### src/rtl/hamming_codec_pkg.sv
// Shared widths and encodings for the Hamming codec scheduler and its helpers.
package hamming_codec_pkg;

  localparam int unsigned DATA_W = 44;
  localparam int unsigned CODE_W = 105;
  localparam int unsigned PAD_W  = 61;

  typedef enum logic [1:0] {
    IDLE = 2'd0,
    EXEC = 2'd1,
    RESP = 2'd2
  } sched_state_t;

  typedef enum logic {
    OP_ENC = 1'b0,
    OP_DEC = 1'b1
  } op_t;

endpackage

### src/rtl/hamming_codec_scheduler_rr_arb2.sv
// Two-requester round-robin arbiter; requester A wins the first tie after reset.
module rr_arb2 (
  input  logic clk,
  input  logic rst_n,
  input  logic en,
  input  logic req_a,
  input  logic req_b,
  output logic gnt_a,
  output logic gnt_b
);

  // Set when B held the most recent grant, so A gets priority on the next tie.
  logic last_b_q;

  assign gnt_a = en & req_a & (~req_b | last_b_q);
  assign gnt_b = en & req_b & (~req_a | ~last_b_q);

  always_ff @(posedge clk or negedge rst_n) begin
    if (!rst_n) begin
      last_b_q <= 1'b1;
    end else if (gnt_a | gnt_b) begin
      last_b_q <= gnt_b;
    end
  end

endmodule

### src/rtl/hamming_codec_scheduler.sv
// Time-shares one combinational Hamming codec between encode and decode requesters.
// Define HAMMING_ERR_STATS_EN to build the uncorrectable-decode counter.
module hamming_codec_scheduler
  import hamming_codec_pkg::*;
#(
  parameter int unsigned SETTLE_CYC = 1,
  parameter int unsigned CNT_W      = 16
) (
  input  logic              clk,
  input  logic              rst_n,
  input  logic              enc_valid,
  output logic              enc_ready,
  input  logic [DATA_W-1:0] enc_data,
  input  logic              dec_valid,
  output logic              dec_ready,
  input  logic [CODE_W-1:0] dec_data,
  output logic [DATA_W-1:0] codec_data_in,
  output logic [CODE_W-1:0] codec_received_in,
  input  logic [CODE_W-1:0] codec_encoded_out,
  input  logic [DATA_W-1:0] codec_corrected_out,
  input  logic              codec_error_flag,
  output logic              res_valid,
  input  logic              res_ready,
  output logic              res_is_dec,
  output logic [CODE_W-1:0] res_data,
  output logic              res_error,
  output logic [CNT_W-1:0]  err_count,
  input  logic              err_count_clr
);

  localparam logic [3:0] SettleLoad = 4'(SETTLE_CYC - 1);

  sched_state_t state_q, state_d;
  op_t          op_q;
  logic [3:0]   settle_q;
  logic         enc_gnt, dec_gnt;
  logic         accept, capture;

  rr_arb2 u_arb (
    .clk   (clk),
    .rst_n (rst_n),
    .en    (state_q == IDLE),
    .req_a (enc_valid),
    .req_b (dec_valid),
    .gnt_a (enc_gnt),
    .gnt_b (dec_gnt)
  );

  assign enc_ready = enc_gnt;
  assign dec_ready = dec_gnt;
  assign accept    = enc_gnt | dec_gnt;
  assign capture   = (state_q == EXEC) && (settle_q == 4'd0);

  always_comb begin
    state_d = state_q;
    unique case (state_q)
      IDLE:    if (accept) state_d = EXEC;
      EXEC:    if (settle_q == 4'd0) state_d = RESP;
      RESP:    if (res_ready) state_d = IDLE;
      default: state_d = IDLE;
    endcase
  end

  // Operand registers are left alone outside accepts so the codec inputs stay quiet.
  always_ff @(posedge clk or negedge rst_n) begin
    if (!rst_n) begin
      state_q           <= IDLE;
      op_q              <= OP_ENC;
      settle_q          <= 4'd0;
      codec_data_in     <= '0;
      codec_received_in <= '0;
      res_valid         <= 1'b0;
      res_is_dec        <= 1'b0;
      res_data          <= '0;
      res_error         <= 1'b0;
    end else begin
      state_q <= state_d;
      if (accept) begin
        if (enc_gnt) begin
          codec_data_in <= enc_data;
          op_q          <= OP_ENC;
        end else begin
          codec_received_in <= dec_data;
          op_q              <= OP_DEC;
        end
        settle_q <= SettleLoad;
      end else if (state_q == EXEC && settle_q != 4'd0) begin
        settle_q <= settle_q - 4'd1;
      end
      if (capture) begin
        res_valid  <= 1'b1;
        res_is_dec <= (op_q == OP_DEC);
        res_data   <= (op_q == OP_DEC) ? {{PAD_W{1'b0}}, codec_corrected_out}
                                       : codec_encoded_out;
        res_error  <= (op_q == OP_DEC) & codec_error_flag;
      end else if (res_valid && res_ready) begin
        res_valid <= 1'b0;
      end
    end
  end

`ifdef HAMMING_ERR_STATS_EN
  logic [CNT_W-1:0] err_cnt_q;

  // Clear wins over a coincident increment; the count sticks at all-ones.
  always_ff @(posedge clk or negedge rst_n) begin
    if (!rst_n) begin
      err_cnt_q <= '0;
    end else if (err_count_clr) begin
      err_cnt_q <= '0;
    end else if (capture && op_q == OP_DEC && codec_error_flag && err_cnt_q != '1) begin
      err_cnt_q <= err_cnt_q + 1'b1;
    end
  end

  assign err_count = err_cnt_q;
`else
  logic unused_err_count_clr;
  assign unused_err_count_clr = err_count_clr;
  assign err_count            = '0;
`endif

endmodule

### config.mk
export PLATFORM = ihp-sg13g2
export DESIGN_NAME = hamming_codec_scheduler
export DESIGN_NICKNAME = d
export VERILOG_FILES = /design/src/rtl/hamming_codec_pkg.sv /design/src/rtl/hamming_codec_scheduler_rr_arb2.sv /design/src/rtl/hamming_codec_scheduler.sv
export SDC_FILE = /design/constraint.sdc
export NUM_CORES = 1
export LEC_CHECK = 0
export ABC_CLOCK_PERIOD_IN_PS = 1650
export BUFFER_PORTS_ARGS = -buffer_cell sg13g2_buf_2
export CAP_MARGIN = 20
export CELL_PAD_IN_SITES_DETAIL_PLACEMENT = 1
export CELL_PAD_IN_SITES_GLOBAL_PLACEMENT = 1
export CORE_MARGIN = 18
export CORE_UTILIZATION = 42
export CTS_BUF_LIST = sg13g2_buf_4 sg13g2_buf_8
export DETAILED_ROUTE_END_ITERATION = 10
export GPL_ROUTABILITY_DRIVEN = 0
export PLACE_DENSITY_LB_ADDON = 0.1
export RECOVER_POWER = 25
export SYNTH_ARGS = -nofsm -noshare
export SYNTH_HDL_FRONTEND = slang
export SYNTH_SLANG_ARGS = --single-unit
### constraint.sdc
create_clock -name clk -period 1.65 [get_ports clk]
set_input_delay 0.33 -clock clk [delete_from_list [all_inputs] [get_ports clk]]
set_output_delay 0.33 -clock clk [all_outputs]
set_load 0.005 [all_outputs]
### ihp-sg13g2_excerpts/config.mk
# Excerpt of ihp-sg13g2/config.mk
# The design's config.mk overrides what is set with ?=.
export DONT_USE_CELLS += \
sg13g2_lgcp_1 \
sg13g2_sighold \
sg13g2_slgcp_1 \
sg13g2_dfrbp_2
export MIN_ROUTING_LAYER    ?= Metal2
export MAX_ROUTING_LAYER    ?= Metal5
### ihp-sg13g2_excerpts/tech.lef
# Excerpt of ihp-sg13g2/lef/sg13g2_tech.lef
LAYER Metal2
  TYPE ROUTING ;
  DIRECTION VERTICAL ;
  PITCH 0.48 ;
  WIDTH 0.20 ;
END Metal2
LAYER Metal3
  TYPE ROUTING ;
  DIRECTION HORIZONTAL ;
  PITCH 0.42 ;
  WIDTH 0.20 ;
END Metal3
LAYER Metal4
  TYPE ROUTING ;
  DIRECTION VERTICAL ;
  PITCH 0.48 ;
  WIDTH 0.20 ;
END Metal4
LAYER Metal5
  TYPE ROUTING ;
  DIRECTION HORIZONTAL ;
  PITCH 0.42 ;
  WIDTH 0.20 ;
END Metal5
# Excerpt of ihp-sg13g2/lef/sg13g2_stdcell.lef
SITE CoreSite
  CLASS CORE ;
  SIZE 0.48 BY 3.78 ;
END CoreSite
### ihp-sg13g2_excerpts/setRC.tcl
# Excerpt of ihp-sg13g2/setRC.tcl
# Resistance in kohm and capacitance in pF, per um of wire. Final timing uses extracted values instead.
set_layer_rc -layer Metal2 -resistance 2.53519E-03 -capacitance 1.69121E-04
set_layer_rc -layer Metal3 -resistance 1.54329E-03 -capacitance 1.82832E-04
set_layer_rc -layer Metal4 -resistance 6.31424E-04 -capacitance 1.66454E-04
set_layer_rc -layer Metal5 -resistance 6.84051E-04 -capacitance 8.57431E-05
set_wire_rc -signal -resistance 2.07259E-03 -capacitance 1.73072E-04
set_wire_rc -clock -resistance 2.48603E-03 -capacitance 1.44812E-04
### ihp-sg13g2_excerpts/cells.lib
/* Parts of the Liberty data used for synthesis and timing (excerpt, values as in the source).
   Cells: for some kinds of gate, the type with the most total area after synthesis of run 1. It
   also covers part of the worst setup path after synthesis of run 1. Some of that path's arcs have
   their delay table, in full. Other cells, attributes and tables are omitted. */
/* ihp-sg13g2/lib/sg13g2_stdcell_typ_1p20V_25C.lib */
library (sg13g2_stdcell_typ_1p20V_25C) {
  delay_model : table_lookup;
  capacitive_load_unit (1,pf);
  leakage_power_unit : "1pW";
  time_unit : "1ns";
  voltage_unit : "1V";
  nom_temperature : 25;
  nom_voltage : 1.2;
  operating_conditions (sg13g2_stdcell_typ_1p20V_25C) {
    process : 1;
    temperature : 25;
    voltage : 1.2;
  }
  lu_table_template (TIMING_DELAY_7x7ds1) {
    variable_1 : input_net_transition;
    variable_2 : total_output_net_capacitance;
  }
  cell (sg13g2_buf_16) {
    area : 45.36;
    pin (X) {
      direction : "output";
      function : "A";
      timing () {
        related_pin : "A";
        timing_sense : positive_unate;
        timing_type : combinational;
        cell_rise (TIMING_DELAY_7x7ds1) {
          index_1 ("0.0186, 0.0966, 0.174, 0.3294, 0.6408, 1.263, 2.5074");
          index_2 ("0.001, 0.3744, 0.624, 1.0368, 1.728, 2.88, 4.8");
          values ( \
            "0.0559696, 0.129942, 0.174003, 0.246122, 0.366899, 0.567565, 0.901839", \
            "0.09361, 0.168776, 0.212744, 0.284899, 0.405533, 0.606663, 0.940961", \
            "0.118026, 0.195208, 0.238981, 0.311206, 0.431669, 0.632459, 0.966917", \
            "0.153532, 0.234971, 0.278392, 0.350112, 0.470125, 0.670778, 1.00496", \
            "0.20233, 0.294003, 0.336776, 0.408536, 0.527923, 0.72739, 1.06152", \
            "0.267844, 0.375442, 0.419163, 0.490642, 0.60992, 0.808407, 1.14129", \
            "0.357741, 0.487835, 0.534002, 0.609052, 0.728364, 0.926306, 1.25873" \
          );
        }
      }
    }
    pin (A) {
      direction : "input";
      capacitance : 0.0170499;
      rise_capacitance : 0.0173358;
      fall_capacitance : 0.016764;
    }
  }
  cell (sg13g2_dfrbpq_1) {
    area : 48.9888;
    cell_leakage_power : 510.516;
    pin (Q) {
      direction : "output";
      function : "IQ";
    }
    pin (CLK) {
      direction : "input";
      capacitance : 0.00276968;
      rise_capacitance : 0.00296935;
      fall_capacitance : 0.00253673;
    }
    pin (D) {
      direction : "input";
      capacitance : 0.00141962;
      rise_capacitance : 0.00140953;
      fall_capacitance : 0.00142972;
    }
    pin (RESET_B) {
      direction : "input";
      capacitance : 0.00508666;
      rise_capacitance : 0.00509659;
      fall_capacitance : 0.00507838;
    }
    ff (IQ,IQN) {
      clear : "RESET_B'";
      clocked_on : "CLK";
      next_state : "D";
    }
  }
  cell (sg13g2_mux2_1) {
    area : 18.144;
    cell_leakage_power : 246.339;
    pin (X) {
      direction : "output";
      function : "(!S*A0)+(S*A1)";
    }
    pin (A0) {
      direction : "input";
      capacitance : 0.00278055;
      rise_capacitance : 0.00282301;
      fall_capacitance : 0.00273808;
    }
    pin (A1) {
      direction : "input";
      capacitance : 0.00288461;
      rise_capacitance : 0.0029269;
      fall_capacitance : 0.00284232;
    }
    pin (S) {
      direction : "input";
      capacitance : 0.00505031;
      rise_capacitance : 0.00509659;
      fall_capacitance : 0.00500403;
    }
  }
  cell (sg13g2_nand3_1) {
    area : 9.072;
    pin (Y) {
      direction : "output";
      function : "!(A*B*C)";
      timing () {
        related_pin : "B";
        timing_sense : negative_unate;
        timing_type : combinational;
        cell_fall (TIMING_DELAY_7x7ds1) {
          index_1 ("0.0186, 0.0966, 0.174, 0.3294, 0.6408, 1.263, 2.5074");
          index_2 ("0.001, 0.0234, 0.039, 0.0648, 0.108, 0.18, 0.3");
          values ( \
            "0.0533148, 0.188643, 0.281644, 0.435409, 0.692412, 1.12095, 1.83511", \
            "0.0793009, 0.223065, 0.316535, 0.470481, 0.727995, 1.15692, 1.87092", \
            "0.0964369, 0.254611, 0.349713, 0.504202, 0.761771, 1.19054, 1.9057", \
            "0.119542, 0.308527, 0.411013, 0.569884, 0.82877, 1.25777, 1.97299", \
            "0.151558, 0.395689, 0.514605, 0.689952, 0.960926, 1.39386, 2.10871", \
            "0.19783, 0.52577, 0.675432, 0.886294, 1.19177, 1.65365, 2.38264", \
            "0.268195, 0.709684, 0.911292, 1.18024, 1.55747, 2.09096, 2.88425" \
          );
        }
      }
    }
    pin (A) {
      direction : "input";
      capacitance : 0.00287977;
      rise_capacitance : 0.00291574;
      fall_capacitance : 0.0028438;
    }
    pin (B) {
      direction : "input";
      capacitance : 0.00300949;
      rise_capacitance : 0.00311491;
      fall_capacitance : 0.00290407;
    }
    pin (C) {
      direction : "input";
      capacitance : 0.00297917;
      rise_capacitance : 0.00310025;
      fall_capacitance : 0.00285809;
    }
  }
  cell (sg13g2_nor2b_1) {
    area : 9.072;
    cell_leakage_power : 130.258;
    pin (Y) {
      direction : "output";
      function : "!(A+!B_N)";
    }
    pin (A) {
      direction : "input";
      capacitance : 0.00292348;
      rise_capacitance : 0.00299738;
      fall_capacitance : 0.00284958;
    }
    pin (B_N) {
      direction : "input";
      capacitance : 0.00226593;
      rise_capacitance : 0.00229613;
      fall_capacitance : 0.00223574;
    }
  }
}
# After elaboration in Yosys (flattened, before gate mapping)
# Cells that the tools add are included.
[word_totals]
reg_bits = 265
latchBits = 0
mem_bits_rw = 0
rom_bits = 0
in_bits = 305
out_inout_bits = 275
word_cells = 49
n_memories = 0
[classes]
add_sub_neg = 1
n_mul = 0
div = 0
magnitude_cmp = 0
n_eq_ne = 5
n_shift = 0
muxes = 10
bitwise_logic = 12
reduce_logical = 11
[ops]
columns = ["operator", "n"]
rows = [
  ["105-bit two-way mux", 1],
  ["4-bit two-way mux", 2],
  ["2-bit two-way mux", 3],
  ["2-bit != test (second input constant)", 3],
  ["2-bit one-hot mux with 3 select lines", 1],
  ["1-bit bitwise AND", 5],
  ["4-bit logical NOT", 1],
  ["1-bit inverter", 4],
  ["2-bit AND reduction", 2],
  ["2-bit nonzero test", 2],
  ["4-bit nonzero test", 1],
  ["4-bit by 1-bit subtractor with 4-bit output (second input constant)", 1],
  ["1-bit logical AND", 3],
  ["1-bit two-way mux", 3],
  ["1-bit OR", 3],
  ["3-bit AND reduction", 1],
  ["2-bit by 1-bit equality test with 1-bit output (second input constant)", 1],
  ["2-bit equality test (second input constant)", 1],
  ["2-bit logical NOT", 1],
]

# Depth between registers and ports, before layout
# Gate-level depths: netlist of run 1.
[logic_depth]
ltp_word = 6
mapped_depth = 7

# By module
# Synthesis of run 1 repeated with hierarchy kept, for this count alone.
[unflattened]
cells_unflattened = 722
area_unflattened_um2 = 19904.0
[modules_own_cells]
columns = ["module", "instances", "cells_each", "area_per_inst_um2", "seq_area_each_um2"]
rows = [
  ["hamming_codec_scheduler", 1, 714, 19787.8, 12933.0],
  ["rr_arb2", 1, 8, 116.1, 49.0],
]

# Worst setup path after synthesis of run 1
# OpenSTA, ideal clock, no wires.
[synth_path]
path_kind = "input to output"
from = "in enc_valid"
to = "out dec_ready"
arrival_time_ps = 806
slack_ps = 514
cell_stages = 5
path_buffers = 2
path_cell_list = "nand2b_1 > nand3_1 > inv_4 > buf_16 > buf_16"
[synth_between]
elab_chain_cells = 3
[synth_rtl]
columns = ["item", "line_no", "source"]
rows = [
  ["from (decl)", "hamming_codec_scheduler.sv:11", "input logic enc_valid,"],
  ["1-bit inverter", "hamming_codec_scheduler_rr_arb2.sv:16", "assign gnt_b = en & req_b & (~req_a | ~last_b_q);"],
  ["1-bit OR", "hamming_codec_scheduler_rr_arb2.sv:16", ""],
  ["1-bit bitwise AND", "hamming_codec_scheduler_rr_arb2.sv:16", ""],
  ["to (decl)", "hamming_codec_scheduler.sv:15", "output logic dec_ready,"],
]
# No other way between the ends.

# Worst setup path after layout of run 1
[layout_path]
from = "reg state_q[0]"
to = "out dec_ready"
[layout_between]
elab_chain_cells = 3
[layout_rtl]
columns = ["item", "line_no", "source"]
rows = [
  ["from (decl)", "hamming_codec_scheduler.sv:33", "sched_state_t state_q, state_d;"],
  ["from (signal assigned)", "hamming_codec_scheduler.sv:77", "state_q <= state_d;"],
  ["2-bit logical NOT", "hamming_codec_scheduler.sv:42", ".en (state_q == IDLE),"],
  ["1-bit bitwise AND (2 in a row)", "hamming_codec_scheduler_rr_arb2.sv:16", ""],
]
# No other way between the ends.

# Use of the excerpt's cells after synthesis of run 1
[synth_cell_usage]
columns = ["lib_cell", "n", "area_um2"]
rows = [
  ["dfrbpq_1", 265, 12982.0],
  ["mux2_1", 300, 5443.2],
  ["nor2b_1", 62, 562.5],
  ["buf_16", 5, 226.8],
  ["nand3_1", 2, 18.1],
  ["types not in the excerpt (19)", 88, 943.5],
  ["all cells", 722, 20176.1],
]

# Slew, load and delay along the worst setup path after synthesis of run 1
# OpenSTA, ideal clock, no wires.
[synth_launch]
path_kind = "input to output"
port_arrival_ns = 0.3300
[synth_arcs]
columns = ["lib_cell", "pins", "edge_in_out", "input_transition_ns", "load_pF", "arc_delay_ns", "out_arrival_ns"]
rows = [
  ["nand2b_1", "B to Y", "fall to rise", 0.0000, 0.0031, 0.0256, 0.3556],
  ["nand3_1", "B to Y", "rise to fall", 0.0263, 0.0140, 0.1350, 0.4906],
  ["inv_4", "A to Y", "fall to rise", 0.1382, 0.0783, 0.1266, 0.6173],
  ["buf_16", "A to X", "rise to rise", 0.1045, 0.0877, 0.1136, 0.7309],
  ["buf_16", "A to X", "rise to rise", 0.0390, 0.0487, 0.0753, 0.8062],
]
[synth_path_end]
arrival_time_ns = 0.8062
required_time_ns = 1.3200
slack_ns = 0.5138

==> metrics.md, run 1 <==
| Metric | Value |
|---|---|
| Outcome | finished clean |
| Static leakage | 1374 nW |
| Mapped Cells | 722 |
| Core ar. | 0.04716 mm² |
| Maxcap violations | 0 |
| # DRC | 0 |
| Synth top area cells | dfrbpq_1, mux2_1, nor2b_1 |
| # H-tree levels | 3 |
| Design area | 0.02663 mm² |
| Post-cts resize count | 0 |
| Register area share after synthesis | 64.34% |
| FP Rows | 57 |
| Combinational share of power | 30.5% |
| Share of the synthesized area in the top cell type | 64.34% |
| Cell area power density | 961.7 mW/mm² |
| TritonCTS Buffers | 43 |
| Starting Density | 42.78% |
| Clock root buffer | buf_8 |
| Drt wl/cell | 38.68 µm |
| Tightest Pin Transition | 0.2675 ns |
| Chip width | 255.2 µm |
| Hold WS | 0.2000 ns |
| Fin nets | 1707 |
| Worst hold path type | input pin to flop |
| Clk slew on worst S/H paths | 0.03 ns |
| Buffer depth of the longest clock path | 3 |
| Sw Ratio | 22.60% |
| Antenna violations before repair | 0 |
| Synthesized area | 0.02018 mm² |
| Die area | 0.06511 mm² |
| Drt first pass iters | 4 |
| CP endpoint kind | primary output |
| Final period util | 86.73% |
| Postcts setup bufs | 0 |
| Clock Sinks | 265 |
| Critical path fanouts, max | 8 |
| Setup TNS Final | 0 ns |
| Die Y | 255.2 µm |
| Req. time, crit path | 1.32 ns |
| Hold Buf Count CTS | 0 |
| Fmax | 698.8 MHz |
| Clk network pwr share | 15.0% |
| Vias per std cell | 5.511 |
| Dominant cell type by area after synthesis | dfrbpq_1 |
| # setup viols final | 0 |
| Port Buffers | 562 |
| Yosys reg bits | 265 |
| Net Switching | 0.005787 W |
| Max-fanout violation count | 0 |
| Drt total wl | 54460 µm |
| Slew Limit Fails | 0 |
| Synthesis-to-finish area growth | 32.01% |
| Slew HR | 89.33% |
| Arrival time at the worst endpoint | 1.10 ns |
| First-pass GRT wire length | 75870 µm |
| Crit Path Class | flop to primary output |
| Post-route ant nets | 0 |
| RSZ-0062 raised after global routing | false |
| Max IR drop VDD | 11.99 mV |
| DP HPWL | 46030 µm |
| Clock Latency Late Sink | 0.29 ns |
| Clk_skew | 0.009218 ns |
| Diode count | 0 |
| Leading cell type by number of instances after synthesis | mux2_1 |
| CTS tree | done |
| Fin. Hold Viols | 0 |
| Placed cell area | 0.02550 mm² |
| Internal power | 0.01982 W |
| Boundary pin count | 580 |
| TAP cells | 0 |
| Via Count | 7760 |
| Avg Cell Area, Syn | 27.94 µm² |
| Startpoint types | flop |
| Post-synth cell types | 24 |
| Vias in the first global route | 8918 |
| Overflow after GRT | 0 |
| Ys Warns | 1 |
| Largest net degree at the start of global routing | 9 |
| Fin crit period | 1.431 ns |
| Reg power frac | 54.5% |
| DR iter-0 viols | 263 |
| Main synth FF type | dfrbpq_1 |
| Top cells by count, synth | mux2_1, dfrbpq_1, nor2b_1 |
| Fraction of layout cells with a size suffix above 1 | 45.31% |
| Overall Global Routing Usage | 10.56% |
-- final timing paths --
check | endpoint | from | slack [ns] | cells past startpoint
max | dec_ready | state_q[0] | 0.22 | 5
min | state_q[1] | res_ready | 0.20 | 2
max in group asynchronous | codec_data_in[18] | rst_n | 0.47 | 4
min in group asynchronous | res_data[33] | rst_n | 0.58 | 2
min reg2reg | u_arb.last_b_q | u_arb.last_b_q | 0.30 | 2
max reg2reg | res_data[28] | settle_q[0] | 0.35 | 5
-- power by group through the flow --
stage / Sequential, W / Combinational, W / Clock (W)
after floorplan: 0.0139 / 0.00427 / 0
after global placement: 0.0140 / 0.00781 / 0
after detailed placement: 0.0140 / 0.00794 / 0
after CTS: 0.0140 / 0.00795 / 0.00390
after global routing: 0.0142 / 0.00843 / 0.00415
final: 0.0140 / 0.00781 / 0.00385
-- cell families after synthesis --
family                 after synthesis  synth area share, %
other                                1              0.03597
AND/OR/NAND/NOR                     84                3.876
buffers and inverters               63                4.362
flip-flops                         265                64.34
multiplexers                       300                26.98
AO/OA/AOI/OAI                        9               0.4047
-- cell usage in the layout, fill, tap and decap left out, drive strengths merged --
| master | synthesis | routed |
|---|---|---|
| o21ai | 4 | 4 |
| buf | 57 | 726 |
| inv | 6 | 8 |
| nor4 | 1 | 1 |
| nand3 | 2 | 2 |
| nand2b | 4 | 4 |
| or4 | 2 | 2 |
| nand2 | 2 | 2 |
| mux2 | 300 | 300 |
| or3 | 1 | 1 |
| nor3 | 3 | 3 |
| dfrbpq | 265 | 265 |
| or2 | 2 | 2 |
| and2 | 1 | 1 |
| nor2 | 4 | 4 |
| nor2b | 62 | 62 |
| a21oi | 5 | 5 |
| tielo | 1 | 16 |
-- registers in the layout, indices dropped and copies added, names as in the netlist --
| register | flops |
|---|---|
| codec_data_in | 44 |
| codec_received_in | 105 |
| op_q | 1 |
| res_data | 105 |
| res_error | 1 |
| res_is_dec | 1 |
| res_valid | 1 |
| settle_q | 4 |
| state_q | 2 |
| u_arb.last_b_q | 1 |
-- metal layers --
metal   global-route usage, %  vias to the layer above  routed length, µm
Metal5                      0                        -                  0
Metal4                      0                        0                430
Metal3                  18.14                       40              26000
Metal1                      -                     4077                  -
Metal2                  24.72                     3643              28030
-- layout make-up --
type / count / area [µm²]
clock buffers: 49 / 1156
clock inverters: 2 / 23.59
fillers: 2844 / 20530
inverters: 6 / 38.10
multi-input cells: 393 / 6307
flip-flops and latches: 265 / 12980
tie cells: 16 / 116.1
repair buffers: 677 / 6011
-- per-stage QoR --
step           worst slack [ns]  power, W  utilization [%]  instances
2_1_floorplan            0.5138   0.01816                -        737
3_3_place_gp             0.2425   0.02178            54.07       1357
3_5_place_dp             0.2254   0.02196            54.07       1357
4_1_cts                  0.1764   0.02583            56.57       1408
5_1_grt                 0.09664   0.02679            56.48       1408
6_report                 0.2189   0.02561            56.48       1408
-- worst max-delay path, stage by stage (launching register included) --
cell,delay (ns)
dfrbpq_1,0.19
nor2_2,0.09
nand3_1,0.17
inv_4,0.10
buf_2,0.16
buf_2,0.11
No activity file was read; power rests on OpenSTA's default activity.
==> run 2, diff against run 1 <==
--- a/config.mk
+++ b/config.mk
@@ -11,7 +11,7 @@
 export CELL_PAD_IN_SITES_DETAIL_PLACEMENT = 1
 export CELL_PAD_IN_SITES_GLOBAL_PLACEMENT = 1
 export CORE_MARGIN = 18
-export CORE_UTILIZATION = 42
+export CORE_UTILIZATION = 35
 export CTS_BUF_LIST = sg13g2_buf_4 sg13g2_buf_8
 export DETAILED_ROUTE_END_ITERATION = 10
 export GPL_ROUTABILITY_DRIVEN = 0
==> metrics.md, run 2 (same netlist as run 1, synthesis figures left out) <==
| Metric | Value |
|---|---|
| Fmax | 741.1 MHz (was 698.8 MHz) |
| DP HPWL | 46090 µm (was 46030 µm) |
| Drt wl/cell | 38.95 µm (was 38.68 µm) |
| Outcome | finished clean (unchanged) |
| Commonest non-fill, non-tap cell in the layout | buf_2 (unchanged) |
| Largest registers | codec_received_in x105, res_data x105, codec_data_in x44 (unchanged) |
| Slew Limit Fails | 0 (unchanged) |
| Cell area power density | 960.4 mW/mm² (was 961.7 mW/mm²) |
| Cell Chain, Critical Path | nor2_2 > nand3_1 > inv_4 > buf_8 > buf_2 (was nor2_2 > nand3_1 > inv_4 > buf_2 > buf_2) |
| Post-route ant nets | 0 (unchanged) |
| Overall Global Routing Usage | 9.125% (was 10.56%) |
| CP endpoint kind | primary output (unchanged) |
| RSZ-0062 raised after global routing | false (unchanged) |
| Synthesis-to-finish area growth | 32.31% (was 32.01%) |
| Fin nets | 1712 (was 1707) |
| Drt total wl | 55040 µm (was 54460 µm) |
| Via Count | 7850 (was 7760) |
| Clk slew on worst S/H paths | 0.03 ns (about the same) |
| CTS tree | done (unchanged) |
| Crit Path Class | flop to primary output (unchanged) |
| Static leakage | 1989 nW (was 1374 nW) |
| Hold Buf Count CTS | 0 (unchanged) |
| FP Rows | 63 (was 57) |
| Clock Sinks | 265 (unchanged) |
| Starting Density | 35.37% (was 42.78%) |
| Overflow after GRT | 0 (unchanged) |
| Diode count | 0 (unchanged) |
| Vias in the first global route | 9264 (was 8918) |
| DR iter-0 viols | 312 (was 263) |
| Slowest stage delay, CP | 0.19 ns (about the same) |
| Clk_skew | 0.009003 ns (was 0.009218 ns) |
| Antenna violations before repair | 0 (unchanged) |
| Tightest Pin Transition | 0.2706 ns (was 0.2675 ns) |
| Fraction of layout cells with a size suffix above 1 | 45.36% (was 45.31%) |
| Fin. Hold Viols | 0 (unchanged) |
| Crit path max-delay cell type | dfrbpq_1 (unchanged) |
| Clock Latency Late Sink | 0.28 ns (was 0.29 ns) |
| Largest net degree at the start of global routing | 9 (unchanged) |
| Post-cts resize count | 0 (unchanged) |
| Core ar. | 0.05704 mm² (was 0.04716 mm²) |
| TritonCTS Buffers | 43 (unchanged) |
| Req. time, crit path | 1.32 ns (about the same) |
| Maxcap violations | 0 (unchanged) |
| First-pass GRT wire length | 77120 µm (was 75870 µm) |
| Final period util | 81.78% (was 86.73%) |
| # DRC | 0 (unchanged) |
| Max IR drop VDD | 7.525 mV (was 11.99 mV) |
| Slew HR | 89.21% (was 89.33%) |
| # setup viols final | 0 (unchanged) |
| Setup TNS Final | 0 ns (unchanged) |
| Vias per std cell | 5.556 (was 5.511) |
| Most frequent cells in the layout | buf_2, mux2_1, dfrbpq_1, buf_1, nor2b_1 (unchanged) |
| Critical path fanouts, max | 8 (unchanged) |
| Drt first pass iters | 4 (unchanged) |
| Port Buffers | 562 (unchanged) |
| Fin crit period | 1.349 ns (was 1.431 ns) |
| Buffer depth of the longest clock path | 3 (unchanged) |
| # H-tree levels | 3 (unchanged) |
| Chip width | 276.1 µm (was 255.2 µm) |
| TAP cells | 0 (unchanged) |
| Die area | 0.07623 mm² (was 0.06511 mm²) |
| Boundary pin count | 580 (unchanged) |
| Clock root buffer | buf_8 (unchanged) |
| Die Y | 276.1 µm (was 255.2 µm) |
| Arrival time at the worst endpoint | 1.02 ns (was 1.10 ns) |
| Max-fanout violation count | 0 (unchanged) |
| Worst hold path type | input pin to flop (unchanged) |
| Startpoint types | flop (unchanged) |
| Post-layout util | 46.80% (was 56.48%) |
| Postcts setup bufs | 0 (unchanged) |
==> run 2: through the flow <==
| stage | instances | area [µm²] | setup slack (ns) | hold slack (ns) | power [W] |
|---|---|---|---|---|---|
| after floorplan | 737 | 20290 | 0.5138 | 0.2727 | 0.01816 |
| after global placement | 1362 | 25590 | 0.2898 | 0.2860 | 0.02189 |
| after detailed placement | 1362 | 25590 | 0.2676 | 0.2929 | 0.02197 |
| after CTS | 1413 | 26770 | 0.2429 | 0.1710 | 0.02589 |
| after global routing | 1413 | 26700 | 0.1752 | 0.1712 | 0.02685 |
| final | 1413 | 26700 | 0.3006 | 0.2071 | 0.02564 |
==> run 2: final cells by class <==
class	count	area (µm²)
multi-input combinational	393	6307
fill	3616	30340
timing repair buffer	682	6073
inverter	6	38.10
sequential	265	12980
clock buffer	49	1156
clock inverter	2	23.59
tie	16	116.1
==> run 2: metal layers <==
layer | vias up | routed length (µm) | GRT usage, % | part of all wire (%)
Metal5 | - | 0 | 0 | 0
Metal3 | 16 | 27510 | 16.45 | 50
Metal4 | 0 | 235 | 0.1239 | 0.43
Metal1 | 4091 | - | - | -
Metal2 | 3743 | 27290 | 20.27 | 50
==> run 2: path summary, 6_finish.rpt <==
check / from / endpoint / slack [ns] / cells past startpoint
hold / removal: res_ready / res_valid / 0.21 / 2
setup reg to reg: settle_q[0] / res_data[92] / 0.32 / 5
setup / recovery: state_q[0] / dec_ready / 0.30 / 5
min in group asynchronous: rst_n / res_data[96] / 0.62 / 3
max in group asynchronous: rst_n / codec_data_in[42] / 0.57 / 5
hold reg to reg: res_valid / res_valid / 0.30 / 2
==> run 2: report_power, final <==
group	internal (W)	switching (W)	total, W
registers	0.0129	0.000999	0.0139
clock network	0.00220	0.00168	0.00388
logic	0.00470	0.00312	0.00782
total	0.0198	0.00580	0.0256
==> run 2: worst max-delay path: cells and delay by family (launching register included) <==
family	cells	cell delay (ns)
buffers and inverters	3	0.29
and+or+nand+nor	2	0.25
DFF	1	0.19
==> run 3, diff against run 2 <==
--- a/config.mk
+++ b/config.mk
@@ -5,7 +5,7 @@
 export SDC_FILE = /design/constraint.sdc
 export NUM_CORES = 1
 export LEC_CHECK = 0
-export ABC_CLOCK_PERIOD_IN_PS = 1650
+export ABC_CLOCK_PERIOD_IN_PS = 1300
 export BUFFER_PORTS_ARGS = -buffer_cell sg13g2_buf_2
 export CAP_MARGIN = 20
 export CELL_PAD_IN_SITES_DETAIL_PLACEMENT = 1
==> constraint.sdc (replaced) <==
create_clock -name clk -period 1.3 [get_ports clk]
set_input_delay 0.26 -clock clk [delete_from_list [all_inputs] [get_ports clk]]
set_output_delay 0.26 -clock clk [all_outputs]
set_load 0.005 [all_outputs]
==> metrics.md, run 3 (same netlist as run 1, synthesis figures left out) <==
| Metric | Value |
|---|---|
| Final worst slack | -0.01800 ns (was 0.3006 ns) |
| Final std cells w/o fill | 1432 (was 1413) |
| Slew Limit Fails | 0 (unchanged) |
| Worst hold path endpoint | res_valid (unchanged) |
| Antenna violations before repair | 0 (unchanged) |
| Drt total wl | 55000 µm (was 55040 µm) |
| Drt wl/cell | 38.41 µm (was 38.95 µm) |
| Post-route ant nets | 0 (unchanged) |
| Die area | 0.07623 mm² (unchanged) |
| Clock root buffer | buf_8 (unchanged) |
| Starting Density | 35.37% (unchanged) |
| Req. time, crit path | 1.46 ns (was 1.32 ns) |
| Boundary pin count | 580 (unchanged) |
| Fin. Hold Viols | 0 (unchanged) |
| Commonest non-fill, non-tap cell in the layout | buf_2 (unchanged) |
| Failing checks | setup timing |
| Placed cell area | 0.02594 mm² (was 0.02559 mm²) |
| Drt first pass iters | 4 (unchanged) |
| Placed cells | 1366 (was 1362) |
| Via Count | 7814 (was 7850) |
| Clock Latency Late Sink | 0.28 ns (about the same) |
| Hold Crit Start | res_ready (unchanged) |
| Clock Sinks | 265 (unchanged) |
| Vias per std cell | 5.457 (was 5.556) |
| # H-tree levels | 3 (unchanged) |
| Static leakage | 1978 nW (was 1989 nW) |
| Crit Path Class | flop to flop (was flop to primary output) |
| Cell area power density | 1216 mW/mm² (was 960.4 mW/mm²) |
| Max-fanout violation count | 0 (unchanged) |
| Largest net degree at the start of global routing | 9 (unchanged) |
| Tightest Pin Transition | 0.2583 ns (was 0.2706 ns) |
| Outcome | complete, but fails checks (was finished clean) |
| FP Rows | 63 (unchanged) |
| Most frequent cells in the layout | buf_2, mux2_1, dfrbpq_1, buf_1, buf_8 (was buf_2, mux2_1, dfrbpq_1, buf_1, nor2b_1) |
| Max IR drop VDD | 11.81 mV (was 7.525 mV) |
| TritonCTS Buffers | 43 (unchanged) |
| Clk slew on worst S/H paths | 0.03 ns (about the same) |
| # DRC | 0 (unchanged) |
| Fin crit period | 1.318 ns |
| Maxcap violations | 0 (unchanged) |
| CP endpoint kind | flop (was primary output) |
| Fraction of layout cells with a size suffix above 1 | 46.51% (was 45.36%) |
| Fmax | 758.7 MHz |
| DP HPWL | 46150 µm (was 46090 µm) |
| Worst hold path type | input pin to flop (unchanged) |
| Vias in the first global route | 9253 (was 9264) |
| RR Startpoint | state_q[0] (was settle_q[0]) |
| Core ar. | 0.05704 mm² (unchanged) |
| First-pass GRT wire length | 76740 µm (was 77120 µm) |
| Design area | 0.02713 mm² (was 0.02670 mm²) |
| Die Y | 276.1 µm (unchanged) |
| Diode count | 0 (unchanged) |
| # fillers | 3564 (was 3616) |
| CTS tree | done (unchanged) |
| TAP cells | 0 (unchanged) |
| Arrival time at the worst endpoint | 1.47 ns (was 1.02 ns) |
| Overall Global Routing Usage | 9.099% (was 9.125%) |
| Buffer depth of the longest clock path | 3 (unchanged) |
| Reg-to-Reg End | op_q (was res_data[92]) |
| Largest registers | codec_received_in x105, res_data x105, codec_data_in x44 (unchanged) |
| Fin nets | 1731 (was 1712) |
| Critical path fanouts, max | 3 (was 8) |
| Port Buffers | 562 (unchanged) |
| Clk_skew | 0.007513 ns (was 0.009003 ns) |
| Final period util | 101.4% |
| Slew HR | 89.70% (was 89.21%) |
| Reg2Reg Depth | 13 (was 5) |
| Worst Hold Depth | 2 (unchanged) |
| # setup viols final | 2 (was 0) |
| Overflow after GRT | 0 (unchanged) |
| Startpoint types | flop (unchanged) |
| DR iter-0 viols | 272 (was 312) |
| Chip width | 276.1 µm (unchanged) |
| Register-to-register setup slack | -0.02 ns (was 0.32 ns) |
| Synthesis-to-finish area growth | 34.49% (was 32.31%) |
| RSZ-0062 raised after global routing | true (was false) |
run 3: changes by cell type in the layout (fill, tap and decap cells not counted), sizes merged:
cell	delta
buf	+19
run 3: worst max-delay path, cell delays in order, from the launching register on:
cell and delay [ns]:
dfrbpq_2 0.19, nor2_2 0.09, nand3_1 0.14, buf_1 0.10, buf_2 0.08, buf_2 0.07
buf_1 0.06, buf_1 0.07, buf_2 0.08, buf_2 0.07, buf_1 0.06, buf_1 0.06
buf_1 0.06, a21oi_1 0.06
run 3: cell type report:
type / count / area [µm²] / share of cell area, %
inverters: 6 / 38.10 / 0.1404
clock buffers: 49 / 1156 / 4.259
flip-flops and latches: 265 / 12990 / 47.86
clock inverters: 2 / 23.59 / 0.08693
multi-input cells: 393 / 6307 / 23.24
tie cells: 16 / 116.1 / 0.4279
repair buffers: 701 / 6508 / 23.99
run 3: routing by layer:
metal | global-route usage (%) | wire length (µm)
Metal2 | 20.16 | 27240
Metal4 | 0 | 297
Metal5 | 0 | 0
Metal3 | 16.54 | 27460
run 3: what timing repair did:
| item | 4_1_cts | 5_1_grt |
|---|---|---|
| pin swaps | 4 | 3 |
| gates resized for setup | 2 | 6 |
| setup endpoints to repair | 2 | 59 |
| hold endpoints to repair | 0 | 0 |
| setup buffers | 12 | 4 |
| hold buffers | 0 | 0 |
run 3: worst max path at each step:
stage          cells after the start   startpoint                    end
6_report                          13   state_q[0]                   op_q
5_1_grt                            6   state_q[0]              dec_ready
4_1_cts                           14   state_q[1]                   op_q
3_5_place_dp                       5  settle_q[0]           res_data[89]
3_3_place_gp                       5  settle_q[0]           res_data[95]
2_1_floorplan                      6    enc_valid  codec_received_in[74]
run 3: per-stage QoR:
stage / utilization (%) / TNS (ns) / power, W / setup WS, ns / hold WS [ns]
floorplan: - / 0 / 0.02304 / 0.2980 / 0.2727
global route: 47.57 / -0.5426 / 0.03455 / -0.09170 / 0.09033
global placement: 45.47 / 0 / 0.02816 / 0.1307 / 0.2851
finish: 47.57 / -0.02203 / 0.03299 / -0.01800 / 0.1296
detailed placement: 45.47 / 0 / 0.02828 / 0.07159 / 0.2865
CTS: 47.70 / 0 / 0.03328 / 0.004904 / 0.1019
run 3: power by group:
group	switching (W)	internal [W]	total, W
combinational	0.00405	0.00636	0.0104
clock	0.00212	0.00279	0.00491
sequential	0.00124	0.0164	0.0177
